### config.mk
export PLATFORM = asap7
export DESIGN_NAME = mem_access_stage_flat
export DESIGN_NICKNAME = d
export VERILOG_FILES = /design/src/rtl/mem_access_stage_if.sv /design/src/rtl/mem_access_stage.sv /design/src/flat_wrapper.sv
export SDC_FILE = /design/constraint.sdc
export NUM_CORES = 1
export LEC_CHECK = 0
export BUFFER_PORTS_ARGS = -buffer_cell BUFx2_ASAP7_75t_R
export CAP_MARGIN = 20
export CORE_UTILIZATION = 40
export CORNER = BC
export CTS_BUF_LIST = BUFx4_ASAP7_75t_R
export DETAILED_ROUTE_END_ITERATION = 10
export PLACE_DENSITY = 0.65
export SKIP_CTS_REPAIR_TIMING = 1
export SYNTH_ARGS = -nofsm -noshare
export SYNTH_HDL_FRONTEND = slang
export SYNTH_SLANG_ARGS = --single-unit
### constraint.sdc
# times in ps, capacitances in fF
create_clock -name clk -period 214 [get_ports clk]
set_input_delay 42.8 -clock clk [delete_from_list [all_inputs] [get_ports clk]]
set_output_delay 42.8 -clock clk [all_outputs]
set_load 2 [all_outputs]
### src/rtl/mem_access_stage_if.sv
// Data-memory bus between the MEM stage (master) and the memory (slave).
// Single outstanding request; the memory answers with dmem_ready/dmem_rdata.
interface mem_access_stage_if;
    logic        dmem_req;
    logic        dmem_we;
    logic [31:0] dmem_addr;
    logic [31:0] dmem_wdata;
    logic [3:0]  dmem_be;
    logic [31:0] dmem_rdata;
    logic        dmem_ready;

    modport master (
        output dmem_req,
        output dmem_we,
        output dmem_addr,
        output dmem_wdata,
        output dmem_be,
        input  dmem_rdata,
        input  dmem_ready
    );

    modport slave (
        input  dmem_req,
        input  dmem_we,
        input  dmem_addr,
        input  dmem_wdata,
        input  dmem_be,
        output dmem_rdata,
        output dmem_ready
    );
endinterface

### src/rtl/mem_access_stage.sv
// RV32I MEM stage: multi-cycle data-memory access with store lane formatting and load extension.
// Define MEM_MISALIGN_CHK_EN to reject misaligned half/word accesses instead of issuing them.
module mem_access_stage (
    input  logic                      clk,
    input  logic                      rstn,
    input  logic                      EX_MEM_MemRead,
    input  logic                      EX_MEM_MemWrite,
    input  logic [31:0]               EX_MEM_ALUout,
    input  logic [31:0]               EX_MEM_RD2,
    input  logic [2:0]                EX_MEM_Funct3,
    mem_access_stage_if.master        dmem,
    output logic [31:0]               MEMout,
    output logic                      mem_stall,
    output logic                      mem_misalign
);

    typedef enum logic [1:0] {StIdle, StBusy, StDone} state_e;

    state_e      state_q, state_d;
    logic        we_q;
    logic [29:0] addr_q;
    logic [31:0] wdata_q;
    logic [3:0]  be_q;
    logic [2:0]  funct3_q;
    logic [1:0]  off_q;
    logic [31:0] memout_q;

    logic        access;
    logic        is_load;
    logic        size_byte;
    logic        size_half;
    logic        misaligned;
    logic        start;
    logic        busy;
    logic [3:0]  be_n;
    logic [31:0] wdata_n;
    logic [7:0]  load_byte;
    logic [15:0] load_half;
    logic [31:0] load_val;
    logic        load_done;

    assign access  = EX_MEM_MemRead | EX_MEM_MemWrite;
    // A read wins when both are set, so the write is simply dropped.
    assign is_load = EX_MEM_MemRead;

    always_comb begin
        size_byte = 1'b0;
        size_half = 1'b0;
        if (is_load) begin
            case (EX_MEM_Funct3)
                3'b000, 3'b100: size_byte = 1'b1;
                3'b001, 3'b101: size_half = 1'b1;
                default:        ;
            endcase
        end else begin
            case (EX_MEM_Funct3)
                3'b000:  size_byte = 1'b1;
                3'b001:  size_half = 1'b1;
                default: ;
            endcase
        end
    end

`ifdef MEM_MISALIGN_CHK_EN
    assign misaligned = access &
                        (size_half ? EX_MEM_ALUout[0]
                                   : (!size_byte && (EX_MEM_ALUout[1:0] != 2'b00)));
`else
    assign misaligned = 1'b0;
`endif

    assign start = (state_q == StIdle) & access & ~misaligned;
    assign busy  = (state_q == StBusy);

    always_comb begin
        be_n    = 4'b1111;
        wdata_n = EX_MEM_RD2;
        if (size_byte) begin
            be_n    = 4'b0001 << EX_MEM_ALUout[1:0];
            wdata_n = {4{EX_MEM_RD2[7:0]}};
        end else if (size_half) begin
            be_n    = EX_MEM_ALUout[1] ? 4'b1100 : 4'b0011;
            wdata_n = {2{EX_MEM_RD2[15:0]}};
        end
        if (is_load) begin
            be_n = 4'b1111;
        end
    end

    always_comb begin
        state_d = state_q;
        case (state_q)
            StIdle:  if (start) state_d = StBusy;
            StBusy:  if (dmem.dmem_ready) state_d = StDone;
            StDone:  state_d = StIdle;
            default: state_d = StIdle;
        endcase
    end

    always_comb begin
        case (off_q)
            2'd0:    load_byte = dmem.dmem_rdata[7:0];
            2'd1:    load_byte = dmem.dmem_rdata[15:8];
            2'd2:    load_byte = dmem.dmem_rdata[23:16];
            default: load_byte = dmem.dmem_rdata[31:24];
        endcase
        load_half = off_q[1] ? dmem.dmem_rdata[31:16] : dmem.dmem_rdata[15:0];
        case (funct3_q)
            3'b000:  load_val = {{24{load_byte[7]}}, load_byte};
            3'b001:  load_val = {{16{load_half[15]}}, load_half};
            3'b100:  load_val = {24'h0, load_byte};
            3'b101:  load_val = {16'h0, load_half};
            default: load_val = dmem.dmem_rdata;
        endcase
    end

    assign load_done = busy & dmem.dmem_ready & ~we_q;

    always_ff @(posedge clk or negedge rstn) begin
        if (!rstn) begin
            state_q  <= StIdle;
            we_q     <= 1'b0;
            addr_q   <= '0;
            wdata_q  <= '0;
            be_q     <= '0;
            funct3_q <= '0;
            off_q    <= '0;
            memout_q <= '0;
        end else begin
            state_q <= state_d;
            if (start) begin
                we_q     <= ~is_load;
                addr_q   <= EX_MEM_ALUout[31:2];
                wdata_q  <= wdata_n;
                be_q     <= be_n;
                funct3_q <= EX_MEM_Funct3;
                off_q    <= EX_MEM_ALUout[1:0];
            end
            if (load_done) begin
                memout_q <= load_val;
            end
        end
    end

    // Bus outputs are zero outside BUSY so the memory sees a quiet bus between requests.
    assign dmem.dmem_req   = busy;
    assign dmem.dmem_we    = busy & we_q;
    assign dmem.dmem_addr  = busy ? {addr_q, 2'b00} : 32'h0;
    assign dmem.dmem_wdata = busy ? wdata_q : 32'h0;
    assign dmem.dmem_be    = busy ? be_q : 4'h0;

    assign MEMout       = memout_q;
    assign mem_stall    = start | busy;
    assign mem_misalign = rstn & (state_q == StIdle) & misaligned;

endmodule

### src/flat_wrapper.sv
// flat-port wrapper written by rule: the top's interface ports become plain ports
module mem_access_stage_flat 
  (clk, rstn, EX_MEM_MemRead, EX_MEM_MemWrite, EX_MEM_ALUout, EX_MEM_RD2, EX_MEM_Funct3, MEMout, mem_stall, mem_misalign, dmem_dmem_req, dmem_dmem_we, dmem_dmem_addr, dmem_dmem_wdata, dmem_dmem_be, dmem_dmem_rdata, dmem_dmem_ready);
  mem_access_stage_if dmem_i ();
  input  logic clk;
  input  logic rstn;
  input  logic EX_MEM_MemRead;
  input  logic EX_MEM_MemWrite;
  input  logic [31:0] EX_MEM_ALUout;
  input  logic [31:0] EX_MEM_RD2;
  input  logic [2:0] EX_MEM_Funct3;
  output logic [31:0] MEMout;
  output logic mem_stall;
  output logic mem_misalign;
  output wire logic [$bits(dmem_i.dmem_req)-1:0] dmem_dmem_req;
  output wire logic [$bits(dmem_i.dmem_we)-1:0] dmem_dmem_we;
  output wire logic [$bits(dmem_i.dmem_addr)-1:0] dmem_dmem_addr;
  output wire logic [$bits(dmem_i.dmem_wdata)-1:0] dmem_dmem_wdata;
  output wire logic [$bits(dmem_i.dmem_be)-1:0] dmem_dmem_be;
  input wire logic [$bits(dmem_i.dmem_rdata)-1:0] dmem_dmem_rdata;
  input wire logic [$bits(dmem_i.dmem_ready)-1:0] dmem_dmem_ready;
  assign dmem_dmem_req = dmem_i.dmem_req;
  assign dmem_dmem_we = dmem_i.dmem_we;
  assign dmem_dmem_addr = dmem_i.dmem_addr;
  assign dmem_dmem_wdata = dmem_i.dmem_wdata;
  assign dmem_dmem_be = dmem_i.dmem_be;
  assign dmem_i.dmem_rdata = dmem_dmem_rdata;
  assign dmem_i.dmem_ready = dmem_dmem_ready;
  mem_access_stage u_core (.clk(clk), .rstn(rstn), .EX_MEM_MemRead(EX_MEM_MemRead), .EX_MEM_MemWrite(EX_MEM_MemWrite), .EX_MEM_ALUout(EX_MEM_ALUout), .EX_MEM_RD2(EX_MEM_RD2), .EX_MEM_Funct3(EX_MEM_Funct3), .dmem(dmem_i), .MEMout(MEMout), .mem_stall(mem_stall), .mem_misalign(mem_misalign));
endmodule
### asap7_excerpts/config.mk
# Excerpt of asap7/config.mk
# The design's config.mk overrides what is set with ?=.
export DONT_USE_CELLS          = *x1p*_ASAP7* *xp*_ASAP7*
export DONT_USE_CELLS          += SDF* ICG*
export PLACE_DENSITY ?= 0.60
export MIN_ROUTING_LAYER       ?= M2
export MIN_CLK_ROUTING_LAYER   ?= M4
export MAX_ROUTING_LAYER       ?= M7
### asap7_excerpts/tech.lef
# Excerpt of asap7/lef/asap7_tech_1x_201209.lef
LAYER M1
  TYPE ROUTING ;
  DIRECTION VERTICAL ;
  PITCH 0.036 ;
  WIDTH 0.018 ;
END M1
LAYER M2
  TYPE ROUTING ;
  DIRECTION HORIZONTAL ;
  WIDTH 0.018 ;
  PITCH 0.045 0.036 ;
END M2
LAYER M3
  TYPE ROUTING ;
  DIRECTION VERTICAL ;
  PITCH 0.036 ;
  WIDTH 0.018 ;
END M3
LAYER M4
  TYPE ROUTING ;
  DIRECTION HORIZONTAL ;
  PITCH 0.048 ;
  WIDTH 0.024 ;
END M4
LAYER M5
  TYPE ROUTING ;
  DIRECTION VERTICAL ;
  PITCH 0.048 ;
  WIDTH 0.024 ;
END M5
LAYER M6
  TYPE ROUTING ;
  DIRECTION HORIZONTAL ;
  PITCH 0.064 ;
  WIDTH 0.032 ;
END M6
LAYER M7
  TYPE ROUTING ;
  DIRECTION VERTICAL ;
  PITCH 0.064 ;
  WIDTH 0.032 ;
  TYPE ROUTING ;
  DIRECTION VERTICAL ;
END M7
# Excerpt of asap7/lef/asap7sc7p5t_28_R_1x_220121a.lef
SITE asap7sc7p5t
  CLASS CORE ;
  SIZE 0.054 BY 0.270 ;
END asap7sc7p5t
### asap7_excerpts/setRC.tcl
# Excerpt of asap7/setRC.tcl
# kohm/um and fF/um, for estimates until the routed wires are extracted.
set_layer_rc -layer M2 -resistance 4.62311E-02 -capacitance 1.84542E-01
set_layer_rc -layer M3 -resistance 3.63251E-02 -capacitance 1.53955E-01
set_layer_rc -layer M4 -resistance 2.03083E-02 -capacitance 1.89434E-01
set_layer_rc -layer M5 -resistance 1.93005E-02 -capacitance 1.71593E-01
set_layer_rc -layer M6 -resistance 1.18619E-02 -capacitance 1.76146E-01
set_layer_rc -layer M7 -resistance 1.25311E-02 -capacitance 1.47030E-01
set_wire_rc -signal -resistance 3.23151E-02 -capacitance 1.73323E-01
set_wire_rc -clock -resistance 5.13971E-02 -capacitance 1.44549E-01
### asap7_excerpts/cells.lib
/* Excerpt of the cell library that the flow read, with its values unchanged. Cells: for some kinds
   of gate, the type with the most total area after synthesis of the first run. It also covers part
   of the worst setup path after synthesis of the first run. Some of that path's arcs have their
   delay table, with only the index points near the path's slews and loads. Where several tables fit
   an arc's edges, the slowest sets its delay; tables that set no delay on this path are left out.
   Units and nominal conditions, the same in each file, are given once. Other cells, attributes and
   tables are omitted. */
/* asap7/lib/NLDM/asap7sc7p5t_AO_RVT_FF_nldm_211120.lib.gz */
library (asap7sc7p5t_AO_RVT_FF_nldm_211120) {
  delay_model : table_lookup;
  capacitive_load_unit (1,ff);
  leakage_power_unit : "1pW";
  time_unit : "1ps";
  voltage_unit : "1V";
  nom_temperature : 0;
  nom_voltage : 0.77;
  operating_conditions (PVT_0P77V_0C) {
    process : 1;
    temperature : 0;
    voltage : 0.77;
  }
  lu_table_template (delay_template_7x7_x1) {
    variable_1 : input_net_transition;
    variable_2 : total_output_net_capacitance;
  }
  cell (AO21x1_ASAP7_75t_R) {
    area : 0.08748;
    leakage_power () {
      value : 82.0151;
    }
    pin (Y) {
      direction : output;
      function : "(A1 * A2) + (B)";
      max_capacitance : 46.08;
    }
    pin (A1) {
      direction : input;
      capacitance : 0.620008;
    }
    pin (A2) {
      direction : input;
      capacitance : 0.634173;
    }
    pin (B) {
      direction : input;
      capacitance : 0.634463;
    }
  }
  cell (AO22x2_ASAP7_75t_R) {
    area : 0.1458;
    pin (Y) {
      direction : output;
      function : "(A1 * A2) + (B1 * B2)";
      max_capacitance : 92.16;
      timing () {
        related_pin : "B2";
        timing_sense : positive_unate;
        timing_type : combinational;
        when : "(!A1 * A2 * B1)";
        cell_rise (delay_template_7x7_x1) {
          index_1 ("20, 40, 80");
          index_2 ("1.44, 2.88");
          values ( \
            "20.0527, 22.6834", \
            "24.0142, 26.7126", \
            "29.1904, 31.9839" \
          );
        }
      }
    }
    pin (A1) {
      direction : input;
      capacitance : 0.572704;
    }
    pin (A2) {
      direction : input;
      capacitance : 0.622443;
    }
    pin (B1) {
      direction : input;
      capacitance : 0.609381;
    }
    pin (B2) {
      direction : input;
      capacitance : 0.648766;
    }
  }
  cell (AOI211x1_ASAP7_75t_R) {
    area : 0.17496;
    pin (Y) {
      direction : output;
      function : "(!A1 * !B * !C) + (!A2 * !B * !C)";
      max_capacitance : 46.08;
      timing () {
        related_pin : "C";
        timing_sense : negative_unate;
        timing_type : combinational;
        when : "(!A1 * A2 * !B)";
        cell_rise (delay_template_7x7_x1) {
          index_1 ("10, 20");
          index_2 ("0.72, 1.44, 2.88, 5.76");
          values ( \
            "9.93695, 12.7942, 18.3598, 29.3184", \
            "12.3936, 15.6823, 21.2399, 32.1531" \
          );
        }
      }
    }
    pin (A1) {
      direction : input;
      capacitance : 0.91577;
    }
    pin (A2) {
      direction : input;
      capacitance : 0.997;
    }
    pin (B) {
      direction : input;
      capacitance : 0.975073;
    }
    pin (C) {
      direction : input;
      capacitance : 1.05968;
    }
  }
  cell (AOI22x1_ASAP7_75t_R) {
    area : 0.1458;
    pin (Y) {
      direction : output;
      function : "(!A1 * !B1) + (!A1 * !B2) + (!A2 * !B1) + (!A2 * !B2)";
      max_capacitance : 46.08;
      timing () {
        related_pin : "B1";
        timing_sense : negative_unate;
        timing_type : combinational;
        when : "(!A1 * !A2 * B2)";
        cell_fall (delay_template_7x7_x1) {
          index_1 ("10, 20, 40");
          index_2 ("0.72, 1.44, 2.88");
          values ( \
            "8.21769, 9.72597, 12.6537", \
            "9.67761, 11.4038, 14.5417", \
            "11.8297, 13.8051, 17.5339" \
          );
        }
      }
    }
    pin (A1) {
      direction : input;
      capacitance : 1.19891;
    }
    pin (A2) {
      direction : input;
      capacitance : 1.33496;
    }
    pin (B1) {
      direction : input;
      capacitance : 1.10319;
    }
    pin (B2) {
      direction : input;
      capacitance : 1.24856;
    }
  }
}
/* asap7/lib/NLDM/asap7sc7p5t_INVBUF_RVT_FF_nldm_220122.lib.gz */
library (asap7sc7p5t_INVBUF_RVT_FF_nldm_211120) {
  lu_table_template (delay_template_7x7_x1) {
    variable_1 : input_net_transition;
    variable_2 : total_output_net_capacitance;
  }
  cell (BUFx12f_ASAP7_75t_R) {
    area : 0.26244;
    pin (Y) {
      direction : output;
      function : "A";
      max_capacitance : 368.64;
      timing () {
        related_pin : "A";
        timing_sense : positive_unate;
        timing_type : combinational;
        cell_rise (delay_template_7x7_x1) {
          index_1 ("10, 20");
          index_2 ("5.76, 11.52");
          values ( \
            "13.2901, 15.1454", \
            "15.7783, 17.655" \
          );
        }
      }
    }
    pin (A) {
      direction : input;
      capacitance : 2.60175;
    }
  }
  cell (BUFx6f_ASAP7_75t_R) {
    area : 0.1458;
    pin (Y) {
      direction : output;
      function : "A";
      max_capacitance : 184.32;
      timing () {
        related_pin : "A";
        timing_sense : positive_unate;
        timing_type : combinational;
        cell_rise (delay_template_7x7_x1) {
          index_1 ("5, 10");
          index_2 ("5.76, 11.52, 23.04");
          values ( \
            "12.8783, 15.8158, 21.211", \
            "14.4453, 17.3573, 22.7503" \
          );
        }
      }
    }
    pin (A) {
      direction : input;
      capacitance : 1.33316;
    }
  }
}
/* asap7/lib/NLDM/asap7sc7p5t_OA_RVT_FF_nldm_211120.lib.gz */
library (asap7sc7p5t_OA_RVT_FF_nldm_211120) {
  lu_table_template (delay_template_7x7_x1) {
    variable_1 : input_net_transition;
    variable_2 : total_output_net_capacitance;
  }
  cell (OA211x2_ASAP7_75t_R) {
    area : 0.11664;
    leakage_power () {
      value : 109.87;
    }
    pin (Y) {
      direction : output;
      function : "(A1 * B * C) + (A2 * B * C)";
      max_capacitance : 92.16;
      timing () {
        related_pin : "B";
        timing_sense : positive_unate;
        timing_type : combinational;
        when : "(A1 * A2 * C)";
        cell_fall (delay_template_7x7_x1) {
          index_1 ("5, 10, 20, 40");
          index_2 ("1.44, 2.88");
          values ( \
            "25.5709, 28.4498", \
            "27.1545, 30.0301", \
            "30.2822, 33.1619", \
            "37.2423, 40.0897" \
          );
        }
      }
    }
    pin (A1) {
      direction : input;
      capacitance : 0.541166;
    }
    pin (A2) {
      direction : input;
      capacitance : 0.570419;
    }
    pin (B) {
      direction : input;
      capacitance : 0.437017;
    }
    pin (C) {
      direction : input;
      capacitance : 0.447261;
    }
  }
}
/* asap7/lib/NLDM/asap7sc7p5t_SIMPLE_RVT_FF_nldm_211120.lib.gz */
library (asap7sc7p5t_SIMPLE_RVT_FF_nldm_250407) {
  cell (NAND2x1_ASAP7_75t_R) {
    area : 0.08748;
    cell_leakage_power : 73.0228;
    leakage_power () {
      value : 73.0228;
    }
    pin (Y) {
      direction : output;
      function : "(!A) + (!B)";
      max_capacitance : 46.08;
    }
    pin (A) {
      direction : input;
      capacitance : 1.07898;
    }
    pin (B) {
      direction : input;
      capacitance : 1.08055;
    }
  }
  cell (NOR2x1_ASAP7_75t_R) {
    area : 0.08748;
    cell_leakage_power : 45.8729;
    leakage_power () {
      value : 45.8729;
    }
    pin (Y) {
      direction : output;
      function : "(!A * !B)";
      max_capacitance : 46.08;
    }
    pin (A) {
      direction : input;
      capacitance : 1.08944;
    }
    pin (B) {
      direction : input;
      capacitance : 1.10419;
    }
  }
}
/* asap7/lib/NLDM/asap7sc7p5t_SEQ_RVT_FF_nldm_220123.lib */
library (asap7sc7p5t_SEQ_RVT_FF_nldm_220123) {
  lu_table_template (delay_template_7x7) {
    variable_1 : input_net_transition;
    variable_2 : total_output_net_capacitance;
  }
  cell (DFFASRHQNx1_ASAP7_75t_R) {
    area : 0.37908;
    leakage_power () {
      value : 190.671;
    }
    pin (QN) {
      direction : output;
      function : "IQN";
      max_capacitance : 46.08;
      timing () {
        related_pin : "CLK";
        timing_sense : non_unate;
        timing_type : rising_edge;
        cell_fall (delay_template_7x7) {
          index_1 ("5, 10, 20");
          index_2 ("1.44, 2.88, 5.76");
          values ( \
            "40.4407, 46.7566, 56.3899", \
            "41.9779, 48.2945, 57.9249", \
            "44.7739, 51.0991, 60.73" \
          );
        }
      }
    }
    pin (CLK) {
      direction : input;
      capacitance : 0.503152;
    }
    pin (D) {
      direction : input;
      capacitance : 0.623429;
    }
    pin (RESETN) {
      direction : input;
      capacitance : 0.802909;
    }
    pin (SETN) {
      direction : input;
      capacitance : 1.16446;
    }
    ff (IQN,IQNN) {
      clear : "!SETN";
      clocked_on : "CLK";
      next_state : "!D";
      preset : "!RESETN";
    }
  }
}
======== Cells and area after synthesis of the first run, for the excerpt's cell types ========
cells by type
  library cell      number  area of all instances (um2)
  DFFASRHQNx1       106     40.182
  NOR2x1            106     9.273
  NAND2x1           64      5.599
  AO21x1            54      4.724
  OA211x2           35      4.082
  AOI22x1           25      3.645
  AOI211x1          8       1.400
  BUFx6f            2       0.292
  BUFx12f           1       0.262
  AO22x2            1       0.146
  other types (19)  238     19.289
  total             640     88.894

======== Worst setup path after synthesis of the first run, arc by arc ========
Ideal clock, no wire load.
launch
  path type ............................... reg-to-reg
  clock arrival at the launching flip-flop .. 0.0 ps
arcs
  library cell  timing arc  transitions   input transition (ps)  fanout  load (fF)  arc delay (ps)  arrival at the output (ps)
  DFFASRHQNx1   CLK -> QN   rise -> fall  0.0                    6       4.34       50.1            50.1
  OA211x2       B -> Y      fall -> fall  33.8                   1       0.43       33.1            83.2
  OA211x2       B -> Y      fall -> fall  8.8                    2       1.69       27.3            110.5
  AOI211x1      C -> Y      fall -> rise  11.9                   2       1.75       14.5            125.0
  AO22x2        B2 -> Y     rise -> rise  23.2                   1       1.33       20.5            145.5
  BUFx6f        A -> Y      rise -> rise  8.9                    7       9.22       15.8            161.4
  BUFx12f       A -> Y      rise -> rise  12.6                   10      11.02      15.6            177.0
  AOI22x1       B1 -> Y     rise -> fall  10.2                   1       0.62       8.0             185.0
at the end point
  arrival ................................. 185.0 ps
  data required time ...................... 206.4 ps
  setup slack ............................. 21.4 ps

==> results of run 1 <==
==> cell type report <==
class,instances,share of cell area
Tie cell,109,0.04049
Clock inverter,7,0.009533
Tap cell,108,0.02674
Inverter,70,0.02625
Sequential cell,106,0.3412
Clock buffer,9,0.007800
Multi-Input combinational cell,412,0.3527
Timing Repair Buffer,279,0.1952
==> routing by layer <==
metal  up-vias  part of all wire  track usage
M1        2719                 -            -
M2        3880              0.39       0.2158
M3         444              0.46       0.1670
M4         117              0.10      0.03146
M5           0             0.042      0.02929
M6           0                 0            0
M7           -                 0            0
==> cells in the mapped netlist <==
cell type | n | area, um^2
OA211x2 | 35 | 4.082
OA22x2 | 7 | 1.021
AO32x1 | 15 | 1.750
BUFx3 | 6 | 0.5249
AOI21x1 | 20 | 2.333
INVx2 | 2 | 0.1166
NAND3x1 | 1 | 0.1604
AND3x1 | 6 | 0.5249
AO22x2 | 1 | 0.1458
AOI22x1 | 25 | 3.645
OR2x2 | 8 | 0.6998
AND3x4 | 1 | 0.2041
OR4x2 | 1 | 0.1166
NAND2x1 | 64 | 5.599
INVx1 | 68 | 2.974
BUFx2 | 41 | 2.989
AND2x2 | 9 | 0.7873
OR3x1 | 17 | 1.487
OR4x1 | 2 | 0.2041
BUFx12f | 1 | 0.2624
AOI211x1 | 8 | 1.400
AO21x1 | 54 | 4.724
TIELOx1 | 1 | 0.04374
OA21x2 | 31 | 3.164
TIEHIx1 | 1 | 0.04374
NOR2x1 | 106 | 9.273
DFFASRHQNx1 | 106 | 40.18
NAND2x2 | 1 | 0.1458
BUFx6f | 2 | 0.2916
==> worst max path at each step <==
stage / startpoint / end / slack [ps]
6_report: u_core.state_q[0] / dmem_dmem_wdata[14] / -25
4_1_cts: u_core.state_q[1] / dmem_dmem_addr[13] / -41
3_3_place_gp: u_core.state_q[1] / dmem_dmem_addr[5] / 18
5_1_grt: u_core.state_q[0] / dmem_dmem_addr[27] / -37
2_1_floorplan: u_core.funct3_q[0] / u_core.MEMout[21] / 21
3_5_place_dp: u_core.state_q[1] / u_core.MEMout[27] / 15
==> critical path: stages (launching register included) <==
cell,delay (ps)
DFFASRHQNx1,48
INVx2,13
NAND2x2,24
BUFx3,20
BUFx4f,14
NOR2x1,7
BUFx3,16
==> through the flow <==
step	setup TNS (ps)	setup slack, ps	cells
after global routing	-2101	-36.98	1100
after global placement	0	18.07	1043
after detailed placement	0	14.70	1043
final	-1325	-25.49	1100
after CTS	-2337	-41.37	1059
after floorplan	0	21.35	747
==> logic make-up (layout without fill, tap and decap cells) <==
kind of cell / Yosys count / count (layout)
other: 2 / 109
AOI/OAI and AO/OA: 196 / 196
DFF: 106 / 106
and+or+nand+nor: 216 / 216
buffers and inverters: 120 / 365
==> power groups by stage <==
stage	Clock (mW)	Sequential (mW)	Combinational, mW
after CTS	0.425	1.63	2.51
after global placement	0	1.65	2.49
after detailed placement	0	1.65	2.51
after floorplan	0	1.62	1.85
after global routing	0.442	1.65	2.78
final	0.415	1.62	2.66
==> registers in the layout, indices dropped and copies added, names as in the netlist <==
| name | count |
|---|---|
| u_core.we_q | 1 |
| u_core.wdata_q | 32 |
| u_core.state_q | 2 |
| u_core.off_q | 2 |
| u_core.addr_q | 30 |
| u_core.be_q | 4 |
| u_core.MEMout | 32 |
| u_core.funct3_q | 3 |
==> metrics.csv, run 1 <==
metric,value,unit
status,"finished, violations left",
violations,setup timing,
cp_max_fo,7,
seqPwrFrac,0.346,
die_y,16.91,um
drt-initial-drc-count,109,
path_class,reg -> out,
p_int,2.731,mW
r2r_start,u_core.state_q[0],
crit_required,171,ps
seq_area_frac_synth,0.4520,
hold_viol,0,
clk_latency,50,ps
finalSetupViolCount,68,
finalClockSkew,3.785,ps
htreeDepth,3,
crit_arrival,197,ps
coreArea,216.5,um^2
clkPwrFrac,0.088,
tritoncts,built,
wl_m2,861,um
yosys.area_share.adder,0,
whs,3.622,ps
numClockSinks,106,
fin_crit,239.5,ps
seq_area,40.18,um^2
grt_max_degree,57,
power_density,39900,nW/um^2
synth_compound_area_frac,0.2505,
final_util,0.5439,
critPathLaunchType,flip-flop,
synth_comb_area_leader,compound AO/OA/AOI/OAI gates,
rsz0062_at_grt,true,
syn_inst,640,
wl_m4,228,um
dieArea,285.8,um^2
max_cap_violations,0,
relSlewSlack,0.6986,
clockBufferDepth,2,
period_share,1.119,
nets,1091,
final_cell_mix,"181 x BUFx2, 106 x DFFASRHQNx1, 106 x TIEHIx1",
cts_made_buffers,9,
antennaDiodeCount,0,
gr-total-overflow,0,
leakage,57.77,nW
grt_pass1_wl,3275,um
vias_per_cell,6.509,
multi_input_area,41.54,um^2
finalInstanceArea,117.8,um^2
drive_gt1_frac,0.3962,
slew_violations,0,
tightest_slew,96.44,ps
grt_usage,0.08998,
hpwl,1682,um
ant_nets,0,
firstDrtPassIters,3,
wl_per_cell,1.992,um
area_growth,32.48,%
hold_class,in -> async,
fillCellCount,1180,
p_sw,1.968,mW
vias,7160,
fmaxAchievable,4.176,GHz
place_congestion,0.5478,
grt_pass1_vias,6248,
power,4.698,mW
pwr-share-comb,0.566,
route.m3.wl,1008,um
synth_xor_area_frac,0,
die-width,16.91,um
sw_frac_of_total,0.4188,
mostFrequentLayoutCell,BUFx2,
cts.reportedPaths.clkPinSlew,25,ps
cts_root_buf,BUFx4,
route.detailed.drc,0,
synth_simple_gate_area_frac,0.2160,
r2r_cells,8,
yosys_warnings,1,
routed_wl,2191,um
reg2reg_setup_slack,-0.9,ps
initial_core_util,0.4106,
portBuffers,204,
placementRows,54,
ys_ff_latch,106,
layout_setup_ws,-25.49,ps
irDropWorstVdd,10440,uV
place_area,111.4,um^2
netlist_area,88.89,um^2
ys_types,29,
end_kind,output port,
ios,208,
syn_area_per_cell,0.1389,um^2
r2r-end,u_core.MEMout[29],
Power figures use the tool's default switching activity.
==> run 2, diff against run 1 <==
--- a/config.mk
+++ b/config.mk
@@ -9,2 +9,3 @@
 export CAP_MARGIN = 20
+export CORE_ASPECT_RATIO = 1.75
 export CORE_UTILIZATION = 40
==> constraint.sdc (replaced) <==
# times in ps, capacitances in fF
create_clock -name clk -period 214 [get_ports clk]
set_input_delay 64.2 -clock clk [delete_from_list [all_inputs] [get_ports clk]]
set_output_delay 64.2 -clock clk [all_outputs]
set_load 2 [all_outputs]
==> run 2 against run 1 <==
Net effect: the run still ends with setup timing unresolved; core utilization fell by 0.41 points; maximum frequency fell by 6.6%; clock power fell by 4%; non-clock buffer count fell by 23; critical path type unchanged.
==> metrics.csv, run 2 (synthesis gave the netlist of run 1 again) <==
metric,value,unit
violations,setup timing,
relSlewSlack,0.7449,
clk_latency,51,ps
grt_pass1_wl,3477,um
place_area,113.3,um^2
tightest_slew,81.64,ps
slew_violations,0,
final_cell_mix,"152 x BUFx2, 106 x DFFASRHQNx1, 106 x TIEHIx1",
placementRows,72,
numClockSinks,106,
grt_pass1_vias,6499,
coreArea,218.4,um^2
mostFrequentLayoutCell,BUFx2,
layout_setup_ws,-42.54,ps
power_density,40360,nW/um^2
crit_required,150,ps
wl_per_cell,2.067,um
ant_nets,0,
tritoncts,built,
cp_max_fo,7,
path_class,reg -> out,
die-width,13.27,um
wl_m2,753,um
finalClockSkew,3.669,ps
rsz0062_at_grt,true,
end_kind,output port,
drive_gt1_frac,0.3856,
die_y,21.72,um
route.detailed.drc,0,
nets,1069,
irDropWorstVdd,14500,uV
critPathLaunchType,flip-flop,
hold_class,in -> async,
clockBufferDepth,2,
vias,7022,
fin_tns_setup,-2830,ps
route.m3.wl,1250,um
finalSetupViolCount,85,
dieArea,288.2,um^2
grt_usage,0.09560,
r2r_cells,8,
portBuffers,204,
fin_crit,256.5,ps
wl_m4,197,um
hold_viol,0,
drt-initial-drc-count,180,
hpwl,1832,um
preCtsSetupSlack,5.783,ps
ios,208,
routed_wl,2303,um
vias_per_cell,6.303,
gr-total-overflow,0,
firstDrtPassIters,4,
period_share,1.199,
leakage,57.51,nW
grt_max_degree,33,
finalInstanceArea,117.9,um^2
fmaxAchievable,3.898,GHz
antennaDiodeCount,0,
cts.reportedPaths.clkPinSlew,25,ps
max_cap_violations,0,
cts_root_buf,BUFx4,
status,"finished, violations left",
area_growth,32.59,%
highest_layer,M5,
cts_made_buffers,9,
initial_core_util,0.4071,
htreeDepth,3,
fillCellCount,1224,
crit_arrival,192,ps
place_congestion,0.5716,
run 2: changes by cell type in the layout (fill, tap and decap cells not counted), sizes merged:
cell   change
BUF       -23
NAND2      +1
run 2: path summary, 6_finish.rpt:
kind / start / endpoint / slack [ps]
worst max-delay path: u_core.state_q[1] / dmem_dmem_be[1] / -43
worst min-delay path: rstn / u_core.MEMout[1] / 17
worst max register to register: u_core.state_q[1] / u_core.MEMout[27] / -13
worst min register to register: u_core.MEMout[22] / u_core.MEMout[22] / 38
max in group asynchronous: rstn / u_core.addr_q[13] / 130
min in group clk: EX_MEM_ALUout[9] / u_core.addr_q[7] / 21
run 2: report_power, final:
group	switching [mW]	internal (mW)	total (mW)	leakage [nW]
combinational	1.40	1.34	2.73	43.7
sequential	0.319	1.31	1.62	12.6
clock	0.274	0.125	0.399	1.17
run 2: layout make-up:
type,instances,area [um^2],area share
Clock buffer,9,0.9185,0.007793
Clock inverter,7,1.050,0.008906
Inverter,70,3.106,0.02635
Multi-Input combinational cell,413,41.86,0.3551
Sequential cell,106,40.18,0.3409
Tap cell,144,4.199,0.03563
Tie cell,109,4.768,0.04045
Timing Repair Buffer,256,21.78,0.1848
run 2: metrics by stage:
step | power [mW] | util | std cells | hold slack, ps
CTS | 4.581 | 0.5280 | 1105 | 19.57
floorplan | 3.469 | - | 747 | 37.23
detailed placement | 4.194 | 0.5190 | 1089 | 38.52
finish | 4.757 | 0.5398 | 1114 | 17.46
global route | 4.925 | 0.5398 | 1114 | 16.55
global placement | 4.188 | 0.5190 | 1089 | 38.27
run 2: critical path, cell delays in order, from the launching register on:
cell and delay (ps):
DFFASRHQNx1 61, NAND2x2 30, BUFx6f 22, NOR2x1 10, BUFx3 16
run 2: layer usage:
layer	up-vias	global-route usage
M6	0	0
M5	0	0.03455
M2	3832	0.1864
M3	402	0.2106
M4	112	0.03239
M1	2676	-
M7	-	0
==> run 3, diff against run 2 <==
==> constraint.sdc (replaced) <==
# times in ps, capacitances in fF
create_clock -name clk -period 214 [get_ports clk]
set_input_delay 42.8 -clock clk [delete_from_list [all_inputs] [get_ports clk]]
set_output_delay 42.8 -clock clk [all_outputs]
set_load 2 [all_outputs]
==> run 3 against run 2 <==
Net effect: the flow still finishes with violations (setup timing); clock skew grew 0.68 ps; maximum frequency grew 4.5%; core utilization increased by 0.067 points; clock-buffer cell count unchanged; wire length up 1.4%; sequential share of layout area about the same; flip-flop and latch count is the same; critical path depth grew 2; first-iteration DRC count decreased by 37%; register-to-register slack hardly changed; combinational power decreased by 3%; critical path type unchanged.
==> metrics.csv, run 3 (synthesis gave the netlist of run 1 again) <==
metric,value,unit
path_delay_family,buffers and inverters,
layout_setup_ws,-31.48,ps
seq_area,40.18,um^2
finalInstanceArea,118.0,um^2
cp_slowest_cell,DFFASRHQNx1,
cts_made_buffers,9,
ant_nets,0,
cp_num_buf_inv,4,
routed_wl,2335,um
period_share,1.147,
power,4.672,mW
numClockSinks,106,
die_y,21.72,um
htreeDepth,3,
fin_crit,245.5,ps
p_int,2.718,mW
relSlewSlack,0.7336,
portBuffers,204,
gr-total-overflow,0,
hold_viol,0,
holdPathStages,2,
route.detailed.drc,0,
vias_per_cell,6.353,
firstDrtPassIters,4,
nets,1089,
seqPwrFrac,0.349,
cts_root_buf,BUFx4,
max_cap_violations,0,
r2r_cells,8,
fin_tns_setup,-2045,ps
power_density,39590,nW/um^2
finalClockSkew,4.352,ps
fin_cells,1134,
worst-path-stages,6,
finalSetupViolCount,85,
irDropWorstVdd,16300,uV
clkPwrFrac,0.082,
cpPeakStageDelay,56,ps
place_congestion,0.5784,
placementRows,72,
pwr-share-comb,0.569,
crit_arrival,203,ps
multi_input_area,41.48,um^2
dieArea,288.2,um^2
grt_usage,0.09793,
die-width,13.27,um
ios,208,
cpMostUsedCell,BUFx6f,
drive_gt1_frac,0.3939,
wl_m4,206,um
slew_violations,0,
final_util,0.5405,
hpwl,1838,um
hold_class,in -> reg,
violations,setup timing,
path_cells,INVx2 -> NAND2x2 -> BUFx6f -> BUFx6f -> NOR2x1 -> BUFx2,
fillCellCount,1227,
final_cell_mix,"205 x BUFx2, 106 x NOR2x1, 106 x DFFASRHQNx1, 106 x TIEHIx1, 68 x INVx1",
fmaxAchievable,4.074,GHz
status,"finished, violations left",
vias,7204,
grt_max_degree,35,
whs,4.441,ps
antennaDiodeCount,0,
preCtsSetupSlack,15.36,ps
rsz0062_at_grt,true,
sw_frac_of_total,0.4182,
wl_m2,748,um
cp_max_fo,9,
drt-initial-drc-count,113,
grt_pass1_vias,6633,
wl_per_cell,2.059,um
leakage,57.19,nW
area_growth,32.75,%
grt_pass1_wl,3545,um
mostFrequentLayoutCell,BUFx2,
clk_latency,52,ps
initial_core_util,0.4071,
end_kind,output port,
critPathLaunchType,flip-flop,
tightest_slew,85.24,ps
route.m3.wl,1276,um
place_area,112.7,um^2
cts.reportedPaths.clkPinSlew,24,ps
tritoncts,built,
clockBufferDepth,2,
coreArea,218.4,um^2
crit_required,171,ps
dp.cells,1081,
path_class,reg -> out,
p_sw,1.954,mW
run 3: changes by cell type in the layout (fill, tap and decap cells not counted), sizes merged:
| cell | delta |
|---|---|
| BUF | +21 |
| CKINVDC | -2 |
| INV | +2 |
| NAND2 | -1 |
run 3: path summary, 6_finish.rpt:
path                                       end               from  slack (ps)
min reg2reg                   u_core.MEMout[5]   u_core.MEMout[5]          38
max                        dmem_dmem_wdata[10]  u_core.state_q[0]         -31
max in group asynchronous   u_core.wdata_q[28]               rstn         142
min in group asynchronous     u_core.MEMout[2]               rstn          11
max reg2reg                  u_core.MEMout[29]  u_core.state_q[0]         -12
min                          u_core.state_q[1]    dmem_dmem_ready           4
run 3: area by class of cell:
cell class	instances	area share
tie	109	0.04040
multi-input combinational	412	0.3515
timing repair buffer	277	0.1934
clock buffer	9	0.007784
clock inverter	7	0.004695
inverter	70	0.02619
sequential	106	0.3405
tap	144	0.03558
run 3: power groups by stage:
stage / combinational, mW / sequential, mW / clock, mW
after floorplan: 1.85 / 1.62 / 0
after global placement: 2.51 / 1.66 / 0
after detailed placement: 2.53 / 1.66 / 0
after CTS: 2.53 / 1.63 / 0.391
after global routing: 2.78 / 1.65 / 0.411
final: 2.66 / 1.63 / 0.383
run 3: worst register-to-register path: stages, from the launching register on:
cell and delay, ps:
DFFASRHQNx1 56, INVx2 13, NAND2x2 12, BUFx3 18
BUFx3 14, INVx2 6, AND3x4 25, AO22x2 44
AOI22x1 24
run 3: routing by layer:
| metal | part of all wire | GRT usage |
|---|---|---|
| M7 | 0 | 0 |
| M6 | 0 | 0 |
| M5 | 0.044 | 0.04024 |
| M4 | 0.088 | 0.03472 |
| M3 | 0.55 | 0.2130 |
| M2 | 0.32 | 0.1888 |
